### src/rtl/pc_redirect_unit_pkg.sv
// Shared constants for the PC redirect unit: reset vector, FSM state encoding
// and the encoding of the next-PC target select.
package pc_redirect_unit_pkg;

    localparam logic [31:0] RESET_PC_DEFAULT = 32'h0040_0000;

    typedef logic state_t;
    localparam state_t RUN  = 1'b0;
    localparam state_t PEND = 1'b1;

    typedef enum logic [1:0] {
        SEL_SEQ = 2'd0,
        SEL_BR  = 2'd1,
        SEL_J   = 2'd2,
        SEL_JR  = 2'd3
    } tgt_sel_e;

endpackage

### src/rtl/pc_target_mux.sv
// Combinational redirect target: branch/jump/jr address generation, priority
// select (jr > j > branch) and word-alignment of the selected target.
module pc_target_mux
    import pc_redirect_unit_pkg::*;
#(
    parameter int WIDTH = 32
) (
    input  logic             branch_taken,
    input  logic             jump,
    input  logic             jump_register,
    input  logic [WIDTH-1:0] resolve_pc4,
    input  logic [WIDTH-1:0] branch_offset,
    input  logic [25:0]      jump_index,
    input  logic [WIDTH-1:0] jr_target,
    output logic             redirect,
    output logic [WIDTH-1:0] target,
    output logic             misaligned
);

    logic [WIDTH-1:0] br_target;
    logic [WIDTH-1:0] j_target;
    logic [WIDTH-1:0] raw_target;
    tgt_sel_e         sel;

    assign br_target = resolve_pc4 + (branch_offset << 2);
    assign j_target  = {resolve_pc4[WIDTH-1:28], jump_index, 2'b00};

    always_comb begin
        sel = SEL_SEQ;
        if (jump_register)     sel = SEL_JR;
        else if (jump)         sel = SEL_J;
        else if (branch_taken) sel = SEL_BR;
    end

    always_comb begin
        raw_target = '0;
        case (sel)
            SEL_BR:  raw_target = br_target;
            SEL_J:   raw_target = j_target;
            SEL_JR:  raw_target = jr_target;
            default: raw_target = '0;
        endcase
    end

    assign redirect   = (sel != SEL_SEQ);
    assign misaligned = redirect && (raw_target[1:0] != 2'b00);
    // Low bits are dropped so the fetch PC always stays word aligned.
    assign target     = {raw_target[WIDTH-1:2], 2'b00};

endmodule

### src/rtl/pc_redirect_unit.sv
// Fetch PC register with next-PC selection; a redirect arriving during a stall
// is parked in a pending register and applied when the stall releases.
module pc_redirect_unit
    import pc_redirect_unit_pkg::*;
#(
    parameter int               WIDTH    = 32,
    parameter logic [WIDTH-1:0] RESET_PC = RESET_PC_DEFAULT
) (
    input  logic             clk,
    input  logic             reset,
    input  logic             stall,
    input  logic             branch_taken,
    input  logic             jump,
    input  logic             jump_register,
    input  logic [WIDTH-1:0] resolve_pc4,
    input  logic [WIDTH-1:0] branch_offset,
    input  logic [25:0]      jump_index,
    input  logic [WIDTH-1:0] jr_target,
    output logic [WIDTH-1:0] pc,
    output logic [WIDTH-1:0] pc_plus4,
    output logic             flush,
    output logic             addr_error
);

    localparam logic [WIDTH-1:0] PC_STEP = WIDTH'(4);

    state_t           state_reg, state_next;
    logic [WIDTH-1:0] pc_reg, pc_next;
    logic [WIDTH-1:0] pending_reg, pending_next;
    logic             flush_reg, flush_next;
    logic             addr_error_reg, addr_error_next;

    logic             redirect;
    logic [WIDTH-1:0] target;
    logic             misaligned;

    pc_target_mux #(.WIDTH(WIDTH)) u_target_mux (
        .branch_taken  (branch_taken),
        .jump          (jump),
        .jump_register (jump_register),
        .resolve_pc4   (resolve_pc4),
        .branch_offset (branch_offset),
        .jump_index    (jump_index),
        .jr_target     (jr_target),
        .redirect      (redirect),
        .target        (target),
        .misaligned    (misaligned)
    );

    always_ff @(posedge clk) begin
        if (reset) state_reg <= RUN;
        else       state_reg <= state_next;
    end

    always_comb begin
        state_next = state_reg;
        case (state_reg)
            RUN:     if (stall && redirect) state_next = PEND;
            PEND:    if (!stall)            state_next = RUN;
            default: state_next = RUN;
        endcase
    end

    // In PEND the redirect inputs are stale copies of the captured one, so they are ignored.
    always_comb begin
        pc_next         = pc_reg;
        pending_next    = pending_reg;
        flush_next      = 1'b0;
        addr_error_next = addr_error_reg;
        case (state_reg)
            RUN: begin
                flush_next = redirect;
                if (redirect && misaligned) addr_error_next = 1'b1;
                if (!stall)        pc_next      = redirect ? target : pc_plus4;
                else if (redirect) pending_next = target;
            end
            PEND: begin
                if (!stall) pc_next = pending_reg;
            end
            default: ;
        endcase
    end

    always_ff @(posedge clk) begin
        if (reset) begin
            pc_reg         <= RESET_PC;
            pending_reg    <= '0;
            flush_reg      <= 1'b0;
            addr_error_reg <= 1'b0;
        end else begin
            pc_reg         <= pc_next;
            pending_reg    <= pending_next;
            flush_reg      <= flush_next;
            addr_error_reg <= addr_error_next;
        end
    end

    assign pc         = pc_reg;
    assign pc_plus4   = pc_reg + PC_STEP;
    assign flush      = flush_reg;
    assign addr_error = addr_error_reg;

endmodule

### config.mk
export PLATFORM = ihp-sg13g2
export DESIGN_NAME = pc_redirect_unit
export DESIGN_NICKNAME = d
export VERILOG_FILES = /design/src/rtl/pc_redirect_unit_pkg.sv /design/src/rtl/pc_target_mux.sv /design/src/rtl/pc_redirect_unit.sv
export SDC_FILE = /design/constraint.sdc
export NUM_CORES = 1
export LEC_CHECK = 0
export BUFFER_PORTS_ARGS = -buffer_cell sg13g2_buf_2
export CORE_UTILIZATION = 49
export CTS_CLUSTER_SIZE = 8
export DETAILED_ROUTE_END_ITERATION = 8
export MAX_ROUTING_LAYER = Metal4
export PLACE_DENSITY = 0.87
export SLEW_MARGIN = 20
export SYNTH_ARGS = -nofsm -noshare
export SYNTH_HDL_FRONTEND = slang
export SYNTH_SLANG_ARGS = --single-unit
### constraint.sdc
create_clock -name clk -period 2.45 [get_ports clk]
set_input_delay 0.3675 -clock clk [delete_from_list [all_inputs] [get_ports clk]]
set_output_delay 0.3675 -clock clk [all_outputs]
set_load 0.1 [all_outputs]
# Yosys cells after proc, flatten, opt, wreduce, memory -nomap -nowiden
# Index checks and enable logic that the tools add are counted.
# word_totals
reg_bits,65
input_bits,128
output_inout_bits,66
# classes
addsub,2
reduce_logical,9
bitwise,1
eq_ne,5
muxes,11
# ops
op,n
$mux W32,3
$pmux W32 S3,1
$pmux W32 S2,1
$add A32 B3 Y32 const B,1
$add A32 B32 Y32,1
$eq A2 B2 Y1 const B,2
$mux W2,2
$ne A2 B2 Y1 const B,2
$reduce_and A2 Y1,2
$reduce_bool A2 Y1,2
$logic_and A1 B1 Y1,3
$mux W1,3
$reduce_and A3 Y1,1
$eq A2 B1 Y1 const B,1
$pmux W1 S2,1
$reduce_or A2 Y1,1
$not A1 Y1,1

# Longest topological paths before layout
# Gate-level depths: netlist (run 1).
# logic_depth
ltp_word,9
depth_mapped,16
depth_no_buf,13

# Modules after synthesis
# A second synthesis (run 1) with hierarchy kept.
# unflattened
hier_cells,864
hier_area_um2,10946.5
# by_module_without_submodules
module,n_inst,seq_area_each_um2,area_each_um2,cells_per_inst
pc_redirect_unit,1,3282.2,7790.6,549
pc_target_mux,1,0.0,3155.9,315

# Least setup slack after synthesis (run 1)
# Ideal clock, no wire load.
# synth_timing
path_type,reg-to-reg
start,"register pc_reg[2], in the netlist pc[2]"
end,"register pc_reg[30], in the netlist pc[30]"
arrival_time_ps,3157
path_stages_with_launch,15
synth_period_minus_slack_ps,3284
n_path_buf,2
t_required_ps,2323
path_slack_ps,-834
path_cell_list,dfrbpq_1 > buf_16 > and4_1 > buf_4 > nand4_1 > nor3_2 > and4_2 > nand3_1 > nor4_2 > and2_2 > nand2_2 > xnor2_1 > a21o_1 > o21ai_1 > o21ai_1
# synth_via
elab_chain_cells,4
# synth_rtl
item,line_no,text
"start, declared",pc_redirect_unit.sv:28,"logic [WIDTH-1:0] pc_reg, pc_next;"
"start signal, assigned",pc_redirect_unit.sv:91,pc_reg <= pc_next;
$add A32 B3 Y32,pc_redirect_unit.sv:99,assign pc_plus4 = pc_reg + PC_STEP;
named net pc_plus4[30],pc_redirect_unit.sv:20,"output logic [WIDTH-1:0] pc_plus4,"
$mux W32 (2 in series),pc_redirect_unit.sv:74,if (!stall) pc_next = redirect ? target : pc_plus4;
$pmux W32 S2,pc_redirect_unit.sv:70,case (state_reg)
# The timed path passes the listed nets, and every way through them passes these cells. The select of a mux whose other input is x is not followed.
# A chain may end at the register's enable or synchronous reset.

# Worst setup path in the final report (run 1)
# layout_timing
start,"register pc_reg[4], in the netlist pc[4]"
end,output port pc_plus4[27]
# layout_via
elab_chain_cells,1
# layout_rtl
item,line_no
$add A32 B3 Y32,pc_redirect_unit.sv:99
"end, declared",pc_redirect_unit.sv:20
# No other way between the ends.

==> results of run 1 <==
## layer usage
layer   GRT usage, %  wire (um)  vias to the layer above
Metal5             -          0                        -
Metal4         0.164       1150                        0
Metal2          28.4      14300                     3037
Metal3          18.6      13000                      206
Metal1             -          -                     3464
## logic make-up after synthesis
group / count (synthesis) / synth area share [%]
and+or+nand+nor: 321 / 26.4
AOI/OAI and AO/OA: 241 / 23.9
buffers and inverters: 106 / 7.97
xor gates and xnor gates: 82 / 11.4
DFF: 63 / 29.5
muxes: 4 / 0.695
other: 2 / 0.139
## cells in the final DEF, fill, tap and decap left out, drive strengths merged
cell / synthesis / final
nand4: 11 / 11
inv: 34 / 35
and2: 24 / 24
mux2: 4 / 4
nor2: 90 / 90
buf: 72 / 343
a22oi: 27 / 27
nand3b: 2 / 2
nor4: 7 / 7
dfrbpq: 63 / 63
and4: 2 / 2
tiehi: 1 / 63
nand2: 83 / 83
or3: 3 / 3
a21oi: 81 / 81
xor2: 27 / 27
nand2b: 12 / 12
a21o: 27 / 27
a221oi: 27 / 27
xnor2: 55 / 55
nor3: 26 / 26
tielo: 1 / 4
and3: 7 / 7
or2: 16 / 16
o21ai: 79 / 79
nor2b: 9 / 9
nand3: 29 / 29
## worst max path at each step
stage	slack (ps)	from	end
finish	-70	pc[4]$_SDFFE_PP0P_	pc_plus4[27]
global route	-210	pc[4]$_SDFFE_PP0P_	pc_plus4[27]
CTS	-100	pc[2]$_SDFFE_PP0P_	pc_plus4[31]
detailed placement	-70	resolve_pc4[2]	pc[25]$_SDFFE_PP0P_
global placement	-10	resolve_pc4[2]	pc[25]$_SDFFE_PP0P_
floorplan	-610	pc[2]$_SDFFE_PP0P_	pc[30]$_SDFFE_PP0P_
## area by class of cell
cell class	count	area share [%]
flip-flops and latches	63	22.0
repair buffers	312	20.8
inverters	34	1.31
multi-input cells	648	46.4
tie cells	67	3.45
clock inverters	1	0.0387
clock buffers	31	6.04
## timing repair
item,in CTS,in global routing
pin swaps,14,14
endpoints found under the setup margin,11,16
hold buffers,0,0
gates resized for setup,6,13
setup buffers,15,11
## where the power goes
| group | internal [mW] | switching [mW] |
|---|---|---|
| clock network | 1.04 | 0.385 |
| logic | 0.335 | 0.648 |
| registers | 1.48 | 0.0433 |
| total | 2.86 | 1.08 |
## through the flow
| step | utilization [%] | hold slack (ps) | instances | total power [mW] | instance area, sq um |
|---|---|---|---|---|---|
| 6_report | 67.4 | 258 | 1156 | 3.94 | 14100 |
| 5_1_grt | 67.4 | 241 | 1156 | 4.08 | 14100 |
| 4_1_cts | 66.7 | 245 | 1146 | 3.93 | 13900 |
| 3_5_place_dp | 61.9 | 282 | 1099 | 2.49 | 12900 |
| 3_3_place_gp | 61.9 | 271 | 1099 | 2.46 | 12900 |
| 2_1_floorplan | - | 267 | 884 | 2.20 | 10900 |
==> reports/results.tsv, run 1 <==
stage	metric	value	unit
route	wire_per_inst	24.6	um
cells_and_area	post_route_cells_drive_above_1_share	21.0	%
setup_path	cp.buffers_inverters	4	
clock_network	insertion_delay	300	ps
clock_network	clk_path_buf_depth	2	
hold_path	hold_path_end	pc[21]$_SDFFE_PP0P_	
die	nWellTaps	0	
power_and_ir_drop	ir_worst_vdd	13400	uV
synth	yosysUniqueCellTypes	41	
die	ioPinCount	194	
synth	ys_ff_latch	63	
timing	period_needed	2520	ps
die	die_h	181	um
grt	grtUsageTotal	16.0	%
power_and_ir_drop	p_per_area	280	nW/um^2
grt	grt_max_degree	17	
synth	synth_top_area_share	29.5	%
timing	rsz0062_at_grt	true	
setup_path	r2r_start	pc[4]$_SDFFE_PP0P_	
setup_path	start_kind	flip-flop	
grt	gr-total-overflow	0	
die	dieArea	32800	sq um
placed_design	gp_congestion	0.767	
synth	ys_seq_area_share	29.5	%
setup_path	rrSetupSlack	160	ps
setup_path	path_max_fanout	2	
hold_path	min_path_type	in2reg	
die	initial_core_util	50.0	%
placed_design	dp_hpwl	22.9	mm
synth	avgSynthCellArea	12.8	sq um
synth	synthTopCellsByArea	dfrbpq_1 (30%), xnor2_1 (7.6%), a21oi_1 (6.9%)	
timing	skew	6.61	ps
cells_and_area	multiInputGateArea	6530	sq um
clock_network	cts_tree	done	
timing	drv_fanout	1	
timing	slew_headroom	76.6	%
status	status	complete, but fails checks	
status	violations	max-fanout violations, negative setup slack	
route	via_per_inst	5.80	
timing	tightest_slew	587	ps
setup_path	critical_path_required	2080	ps
timing	setup_viol	5	
die	core-area	20900	sq um
cells_and_area	nets	1271	
cells_and_area	n_fill_cell	1056	
synth	ys_top_cells_by_count	nor2_1 (87), nand2_1 (81), a21oi_1 (79), o21ai_1 (79), dfrbpq_1 (63)	
hold_path	hp-start	reset	
synth	netlist_area	10400	sq um
clock_network	root_buffer	buf_8	
cells_and_area	antenna_cells	0	
setup_path	reg2regPathDepth	13	
placed_design	place_ws	-70.1	ps
route	drt-initial-drc-count	523	
hold_path	worstHoldPathCells	2	
clock_network	clock_sinks	63	
route	dr.pass1.iters	4	
placed_design	port_buffers	187	
setup_path	cp_top_family	simple AND/OR/NAND/NOR gates	
timing	report.final.hold_viol_count	0	
synth	synth.most_common_cell	nor2_1	
timing	fin_crit_sh	103	%
timing	fmax	397	MHz
timing	maxSlewViolCount	0	
clock_network	path_clk_slew	30	ps
die	dieWidth	181	um
setup_path	cpMaxStageDelayCell	and4_2	
setup_path	path_class	reg2out	
setup_path	r2r-end	pc[30]$_SDFFE_PP0P_	
timing	final.setup.worst_slack	-66.9	ps
setup_path	cp-end-kind	primary output	
route	drtAntennaViolNets	0	
cells_and_area	syn_to_final_growth	34.8	%
power_and_ir_drop	power_leakage	524	nW
synth	ys.flop_type	dfrbpq_1	
grt	antenna_found_initial	0	
synth	ys_warn_count	1	
synth	yosys.area.top_type	dfrbpq_1	
grt	grt_pass1_wl	44.0	mm
route	drc	0	
die	std_cell_rows	38	
setup_path	max_stage_delay	210	ps
setup_path	crit_arrival	2150	ps
route	vias	6707	
setup_path	crit_cells	14	
clock_network	numCtsBuffers	17	
clock_network	htree_levels	4	
synth	syn_inst	819	
setup_path	path_cells	and4_1 -> nand4_1 -> nor3_2 -> and4_2 -> nand3_1 -> buf_1 -> buf_2 -> nor2_2 -> nand3_1 -> nor2_2 -> nand2_2 -> xnor2_1 -> buf_2 -> buf_16	
timing	finalSetupTns	-138	ps
job	maxCapViolCount	0	
cells_and_area	regArea	3090	sq um
grt	grt_pass1_vias	6760	
route	wirelength	28.4	mm
Power figures use the tool's default switching activity.
==> inputs of run 2 (changes only) <==
--- a/config.mk
+++ b/config.mk
@@ -7,6 +7,7 @@
 export LEC_CHECK = 0
 export BUFFER_PORTS_ARGS = -buffer_cell sg13g2_buf_2
 export CORE_UTILIZATION = 49
+export CTS_CLUSTER_DIAMETER = 200
 export CTS_CLUSTER_SIZE = 8
 export DETAILED_ROUTE_END_ITERATION = 8
 export MAX_ROUTING_LAYER = Metal4
@@ -15,3 +16,4 @@
 export SYNTH_ARGS = -nofsm -noshare
 export SYNTH_HDL_FRONTEND = slang
 export SYNTH_SLANG_ARGS = --single-unit
+export TNS_END_PERCENT = 50
==> reports/results.tsv, run 2 (synthesis results as in run 1) <==
stage	metric	value	unit
status	status	complete, but fails checks	
status	violations	max-fanout violations, negative setup slack	
setup_path	cp-end-kind	primary output	
timing	drv_fanout	1	
clock_network	path_clk_slew	30	ps
timing	slew_headroom	83.6	%
cells_and_area	nets	1269	
timing	rsz0062_at_grt	true	
route	wirelength	28.8	mm
timing	fmax	391	MHz
clock_network	insertion_delay	300	ps
timing	final.setup.worst_slack	-108	ps
setup_path	rrSetupSlack	140	ps
power_and_ir_drop	p_per_area	281	nW/um^2
clock_network	postCtsHoldBufs	0	
timing	report.final.hold_viol_count	0	
grt	grtUsageTotal	16.1	%
route	drt-metal2-wl	14.3	mm
timing	fin_crit_sh	104	%
hold_path	hold_path_end	pending_reg[28]$_SDFFE_PP0P_	
timing	setup_viol	9	
die	nWellTaps	0	
route	wl_metal4	1.27	mm
setup_path	r2r_start	pc[5]$_SDFFE_PP0P_	
grt	gr-total-overflow	0	
power_and_ir_drop	ir_worst_vdd	6190	uV
timing	period_needed	2560	ps
timing	tightest_slew	412	ps
clock_network	clk_path_buf_depth	2	
route	drc	0	
timing	holdWs	253	ps
setup_path	reg2regPathDepth	18	
setup_path	path_max_fanout	3	
route	drt-initial-drc-count	510	
cells_and_area	mostFrequentLayoutCells	buf_2 (183), buf_1 (126), nor2_1 (85)	
setup_path	r2r-end	pc[27]$_SDFFE_PP0P_	
die	die_h	181	um
grt	grt_pass1_wl	44.0	mm
timing	skew	7.73	ps
cells_and_area	final_common_cell	buf_2	
grt	grt_max_degree	17	
die	std_cell_rows	38	
die	core-area	20900	sq um
setup_path	crit_arrival	2190	ps
setup_path	path_class	reg2out	
grt	antenna_found_initial	0	
timing	maxSlewViolCount	0	
clock_network	htree_levels	4	
placed_design	gp_congestion	0.783	
grt	grt_pass1_vias	6725	
cells_and_area	syn_to_final_growth	34.5	%
route	vias	6745	
route	drtAntennaViolNets	0	
clock_network	root_buffer	buf_8	
die	dieArea	32800	sq um
route	via_per_inst	5.84	
clock_network	clock_sinks	63	
hold_path	hp-start	reset	
placed_design	placed_cell_area	12800	sq um
cells_and_area	post_route_cells_drive_above_1_share	21.0	%
die	initial_core_util	50.0	%
route	wire_per_inst	25.0	um
placed_design	port_buffers	187	
clock_network	cts_tree	done	
hold_path	worstHoldPathCells	2	
route	dr_wl_metal3	13.3	mm
setup_path	start_kind	flip-flop	
cells_and_area	antenna_cells	0	
job	maxCapViolCount	0	
clock_network	numCtsBuffers	17	
setup_path	critical_path_required	2080	ps
placed_design	dp_hpwl	22.9	mm
cells_and_area	finalInstanceArea	14100	sq um
die	dieWidth	181	um
route	dr.pass1.iters	4	
die	ioPinCount	194	
hold_path	min_path_type	in2reg	
power_and_ir_drop	power_leakage	523	nW
## run 2: cell types whose count changed in the layout (fill, tap and decap cells not counted), sizes merged
cell  delta
buf      -2
## run 2: final cells by class
cell class | instances | area [sq um]
fillers | 1049 | 6840
multi-input cells | 648 | 6530
flip-flops and latches | 63 | 3090
repair buffers | 310 | 2900
clock buffers | 31 | 851
tie cells | 67 | 486
inverters | 34 | 185
clock inverters | 1 | 5.44
## run 2: what timing repair did
action | in CTS | in global routing
pin swaps | 12 | 9
gates resized for setup | 7 | 10
setup endpoints to repair | 12 | 15
setup buffers | 29 | 11
cloned | 0 | 0
## run 2: worst max-delay path by stage
| stage | start | to | slack, ps | cells past startpoint |
|---|---|---|---|---|
| final | pc[5]$_SDFFE_PP0P_ | pc_plus4[31] | -110 | 12 |
| after global routing | pc[5]$_SDFFE_PP0P_ | pc_plus4[31] | -250 | 12 |
| after global placement | resolve_pc4[2] | pc[28]$_SDFFE_PP0P_ | -30 | 14 |
| after CTS | pc[4]$_SDFFE_PP0P_ | pc_plus4[31] | -90 | 11 |
| after detailed placement | resolve_pc4[2] | pc[28]$_SDFFE_PP0P_ | -60 | 14 |
| after floorplan | pc[2]$_SDFFE_PP0P_ | pc[30]$_SDFFE_PP0P_ | -610 | 14 |
## run 2: critical path, stage by stage, from the launching register on
cell      delay (ps)
dfrbpq_2         180
and4_1           170
nand4_1          160
buf_1            120
nor3_2           120
and4_2           210
nand3_1          120
nor4_2           100
buf_2            120
and2_2           120
nand3_1          100
xnor2_1          200
buf_16           150
## run 2: where the power goes
part,internal [mW],switching (mW),total [mW]
Clock,1.04,0.393,1.43
Combinational,0.333,0.650,0.983
Sequential,1.48,0.0424,1.53
Total,2.86,1.08,3.94
## run 2: per-stage QoR
step | setup TNS [ps] | std cells | utilization (%) | power (mW) | setup slack (ps)
after CTS | -255 | 1147 | 66.7 | 3.93 | -90.6
after detailed placement | -216 | 1086 | 61.4 | 2.48 | -57.7
after floorplan | -12000 | 884 | - | 2.20 | -608
after global routing | -2380 | 1154 | 67.3 | 4.08 | -253
final | -572 | 1154 | 67.3 | 3.94 | -108
after global placement | -53.3 | 1086 | 61.4 | 2.46 | -25.8
## run 2: metal layers
layer   vias up  track usage (%)  share of wire (%)
Metal4        0            0.109                4.4
Metal2     3026             28.1                 50
Metal1     3459                -                  -
Metal5        -                -                  0
Metal3      260             19.2                 46
==> inputs of run 3 (changes only) <==
--- a/config.mk
+++ b/config.mk
@@ -6,12 +6,12 @@
 export NUM_CORES = 1
 export LEC_CHECK = 0
 export BUFFER_PORTS_ARGS = -buffer_cell sg13g2_buf_2
-export CORE_UTILIZATION = 49
+export CORE_UTILIZATION = 59
 export CTS_CLUSTER_DIAMETER = 200
 export CTS_CLUSTER_SIZE = 8
 export DETAILED_ROUTE_END_ITERATION = 8
 export MAX_ROUTING_LAYER = Metal4
-export PLACE_DENSITY = 0.87
+export PLACE_DENSITY = 0.95
 export SLEW_MARGIN = 20
 export SYNTH_ARGS = -nofsm -noshare
 export SYNTH_HDL_FRONTEND = slang
==> constraint.sdc (replaced) <==
create_clock -name clk -period 3.2 [get_ports clk]
set_input_delay 0.48 -clock clk [delete_from_list [all_inputs] [get_ports clk]]
set_output_delay 0.48 -clock clk [all_outputs]
set_load 0.1 [all_outputs]
==> reports/results.tsv, run 3 (synthesis results as in run 1) <==
stage	metric	value	unit
setup_path	crit_cells	11	
power_and_ir_drop	combPwrFrac	27.6	%
setup_path	cpMaxStageDelayCell	and4_2	
clock_network	postCtsHoldBufs	0	
power_and_ir_drop	pwr-share-clk	26.2	%
setup_path	cp_top_family	simple AND/OR/NAND/NOR gates	
clock_network	numCtsBuffers	17	
cells_and_area	regArea	3090	sq um
grt	gr-total-overflow	0	
setup_path	cp_common_cell	nand3_1	
grt	grt_pass1_vias	6492	
grt	antenna_found_initial	0	
cells_and_area	multiInputGateArea	6510	sq um
setup_path	r2r_start	pc[2]$_SDFFE_PP0P_	
setup_path	crit_arrival	2530	ps
power_and_ir_drop	p_per_area	197	nW/um^2
placed_design	dp_hpwl	22.7	mm
placed_design	placed_cell_area	12400	sq um
cells_and_area	mostFrequentLayoutCells	buf_2 (186), nor2_1 (87), nand2_1 (81)	
timing	holdWs	283	ps
clock_network	cts_tree	done	
setup_path	path_cells	and4_1 -> nand4_1 -> nor3_2 -> and4_2 -> nand3_1 -> buf_4 -> nor4_2 -> and2_2 -> nand3_1 -> xnor2_1 -> buf_2	
timing	rsz0062_at_grt	false	
die	dieWidth	168	um
setup_path	start_kind	flip-flop	
setup_path	path_max_fanout	8	
placed_design	port_buffers	187	
cells_and_area	syn_to_final_growth	23.3	%
setup_path	setup.worst_path.end	pc_plus4[31]	
cells_and_area	post_route_cells_drive_above_1_share	20.9	%
grt	grt_pass1_wl	42.4	mm
placed_design	place_ws	408	ps
setup_path	cp.buffers_inverters	2	
route	drt-metal2-wl	13.4	mm
status	violations	max-fanout violations	
die	std_cell_rows	34	
clock_network	clk_path_buf_depth	2	
route	dr.pass1.iters	5	
timing	setup_viol	0	
timing	slew_headroom	83.5	%
setup_path	reg2regPathDepth	13	
timing	period_needed	3010	ps
job	maxCapViolCount	0	
timing	skew	3.93	ps
clock_network	insertion_delay	330	ps
setup_path	cp-end-kind	primary output	
placed_design	gp_congestion	0.780	
timing	finalSetupTns	0	ps
setup_path	critical_path_required	2720	ps
cells_and_area	finalInstanceArea	12900	sq um
clock_network	clock_sinks	63	
timing	report.final.hold_viol_count	0	
route	wire_per_inst	25.4	um
timing	final.setup.worst_slack	193	ps
timing	maxSlewViolCount	0	
power_and_ir_drop	ir_worst_vdd	2840	uV
route	drt-initial-drc-count	467	
timing	drv_fanout	1	
hold_path	min_path_type	reg2reg	
timing	fmax	333	MHz
die	core-area	17000	sq um
route	wirelength	27.5	mm
cells_and_area	antenna_cells	0	
route	dr_wl_metal3	12.7	mm
route	vias	6430	
grt	grt_max_degree	17	
power_and_ir_drop	power_frac_seq	46.2	%
die	dieArea	28200	sq um
timing	fin_crit_sh	94.0	%
power_and_ir_drop	power_leakage	341	nW
setup_path	rrSetupSlack	820	ps
route	drc	0	
clock_network	htree_levels	4	
die	die_h	168	um
setup_path	crit_start	pc[2]$_SDFFE_PP0P_	
route	wl_metal4	1.41	mm
power_and_ir_drop	power.switching	0.753	mW
power_and_ir_drop	swShare	29.8	%
grt	grtUsageTotal	18.1	%
die	initial_core_util	61.3	%
setup_path	r2r-end	pc[30]$_SDFFE_PP0P_	
clock_network	root_buffer	buf_4	
die	ioPinCount	194	
die	nWellTaps	0	
cells_and_area	post-route-util	75.6	%
clock_network	path_clk_slew	30	ps
route	via_per_inst	5.93	
setup_path	max_stage_delay	250	ps
route	drtAntennaViolNets	0	
timing	tightest_slew	413	ps
status	status	complete, but fails checks	
cells_and_area	nets	1200	
setup_path	path_class	reg2out	
power_and_ir_drop	p_int	1.78	mW
cells_and_area	n_fill_cell	772	
cells_and_area	final_common_cell	buf_2	
[run 3: changes by cell type in the layout (fill, tap and decap cells not counted), sizes merged]
cell  delta
buf     -69
[run 3: how the worst min path moves through the flow]
stage,from,to,cells past startpoint
finish,addr_error$_SDFFE_PP0P_,addr_error$_SDFFE_PP0P_,2
global route,reset,pending_reg[9]$_SDFFE_PP0P_,2
global placement,addr_error$_SDFFE_PP0P_,addr_error$_SDFFE_PP0P_,2
floorplan,pending_reg[30]$_SDFFE_PP0P_,pending_reg[30]$_SDFFE_PP0P_,2
detailed placement,addr_error$_SDFFE_PP0P_,addr_error$_SDFFE_PP0P_,2
CTS,addr_error$_SDFFE_PP0P_,addr_error$_SDFFE_PP0P_,2
[run 3: routing by layer]
layer / part of all wire (%) / GRT usage (%) / up-vias
Metal5: 0 / - / -
Metal4: 5.1 / 0.404 / 0
Metal3: 46 / 21.3 / 218
Metal2: 49 / 31.6 / 2894
Metal1: - / - / 3318
[run 3: worst reg2reg max path: stages, from the launching register on]
cell,delay [ps]
dfrbpq_2,240
and4_1,230
nand4_1,240
nor3_2,200
and4_2,250
nand3_1,100
buf_4,110
nor4_2,180
and2_2,190
nand2_2,60
xnor2_1,110
a21o_1,140
nor4_2,140
o21ai_1,80
[run 3: cell type report]
class / count / area share, %
repair buffers: 241 / 16.3
flip-flops and latches: 63 / 24.0
clock buffers: 31 / 3.83
multi-input cells: 648 / 50.6
clock inverters: 1 / 0.0423
tie cells: 67 / 3.78
inverters: 34 / 1.44
[run 3: per-stage QoR]
stage	power (mW)	std cells
floorplan	1.69	884
global placement	1.85	1051
detailed placement	1.87	1051
CTS	2.53	1083
global route	2.62	1085
finish	2.53	1085
[run 3: power by group through the flow]
stage                     combinational (mW)  sequential [mW]  clock (mW)
after floorplan                        0.419             1.27           0
after global placement                 0.672             1.18           0
after detailed placement               0.688             1.18           0
after CTS                              0.692             1.17       0.665
after global routing                   0.750             1.17       0.699
final                                  0.699             1.17       0.662
[run 3: what timing repair did]
item	4_1_cts	5_1_grt
hold endpoints to repair	0	0
endpoints found under the setup margin	0	3
gates resized for setup	0	1
setup buffers	0	2
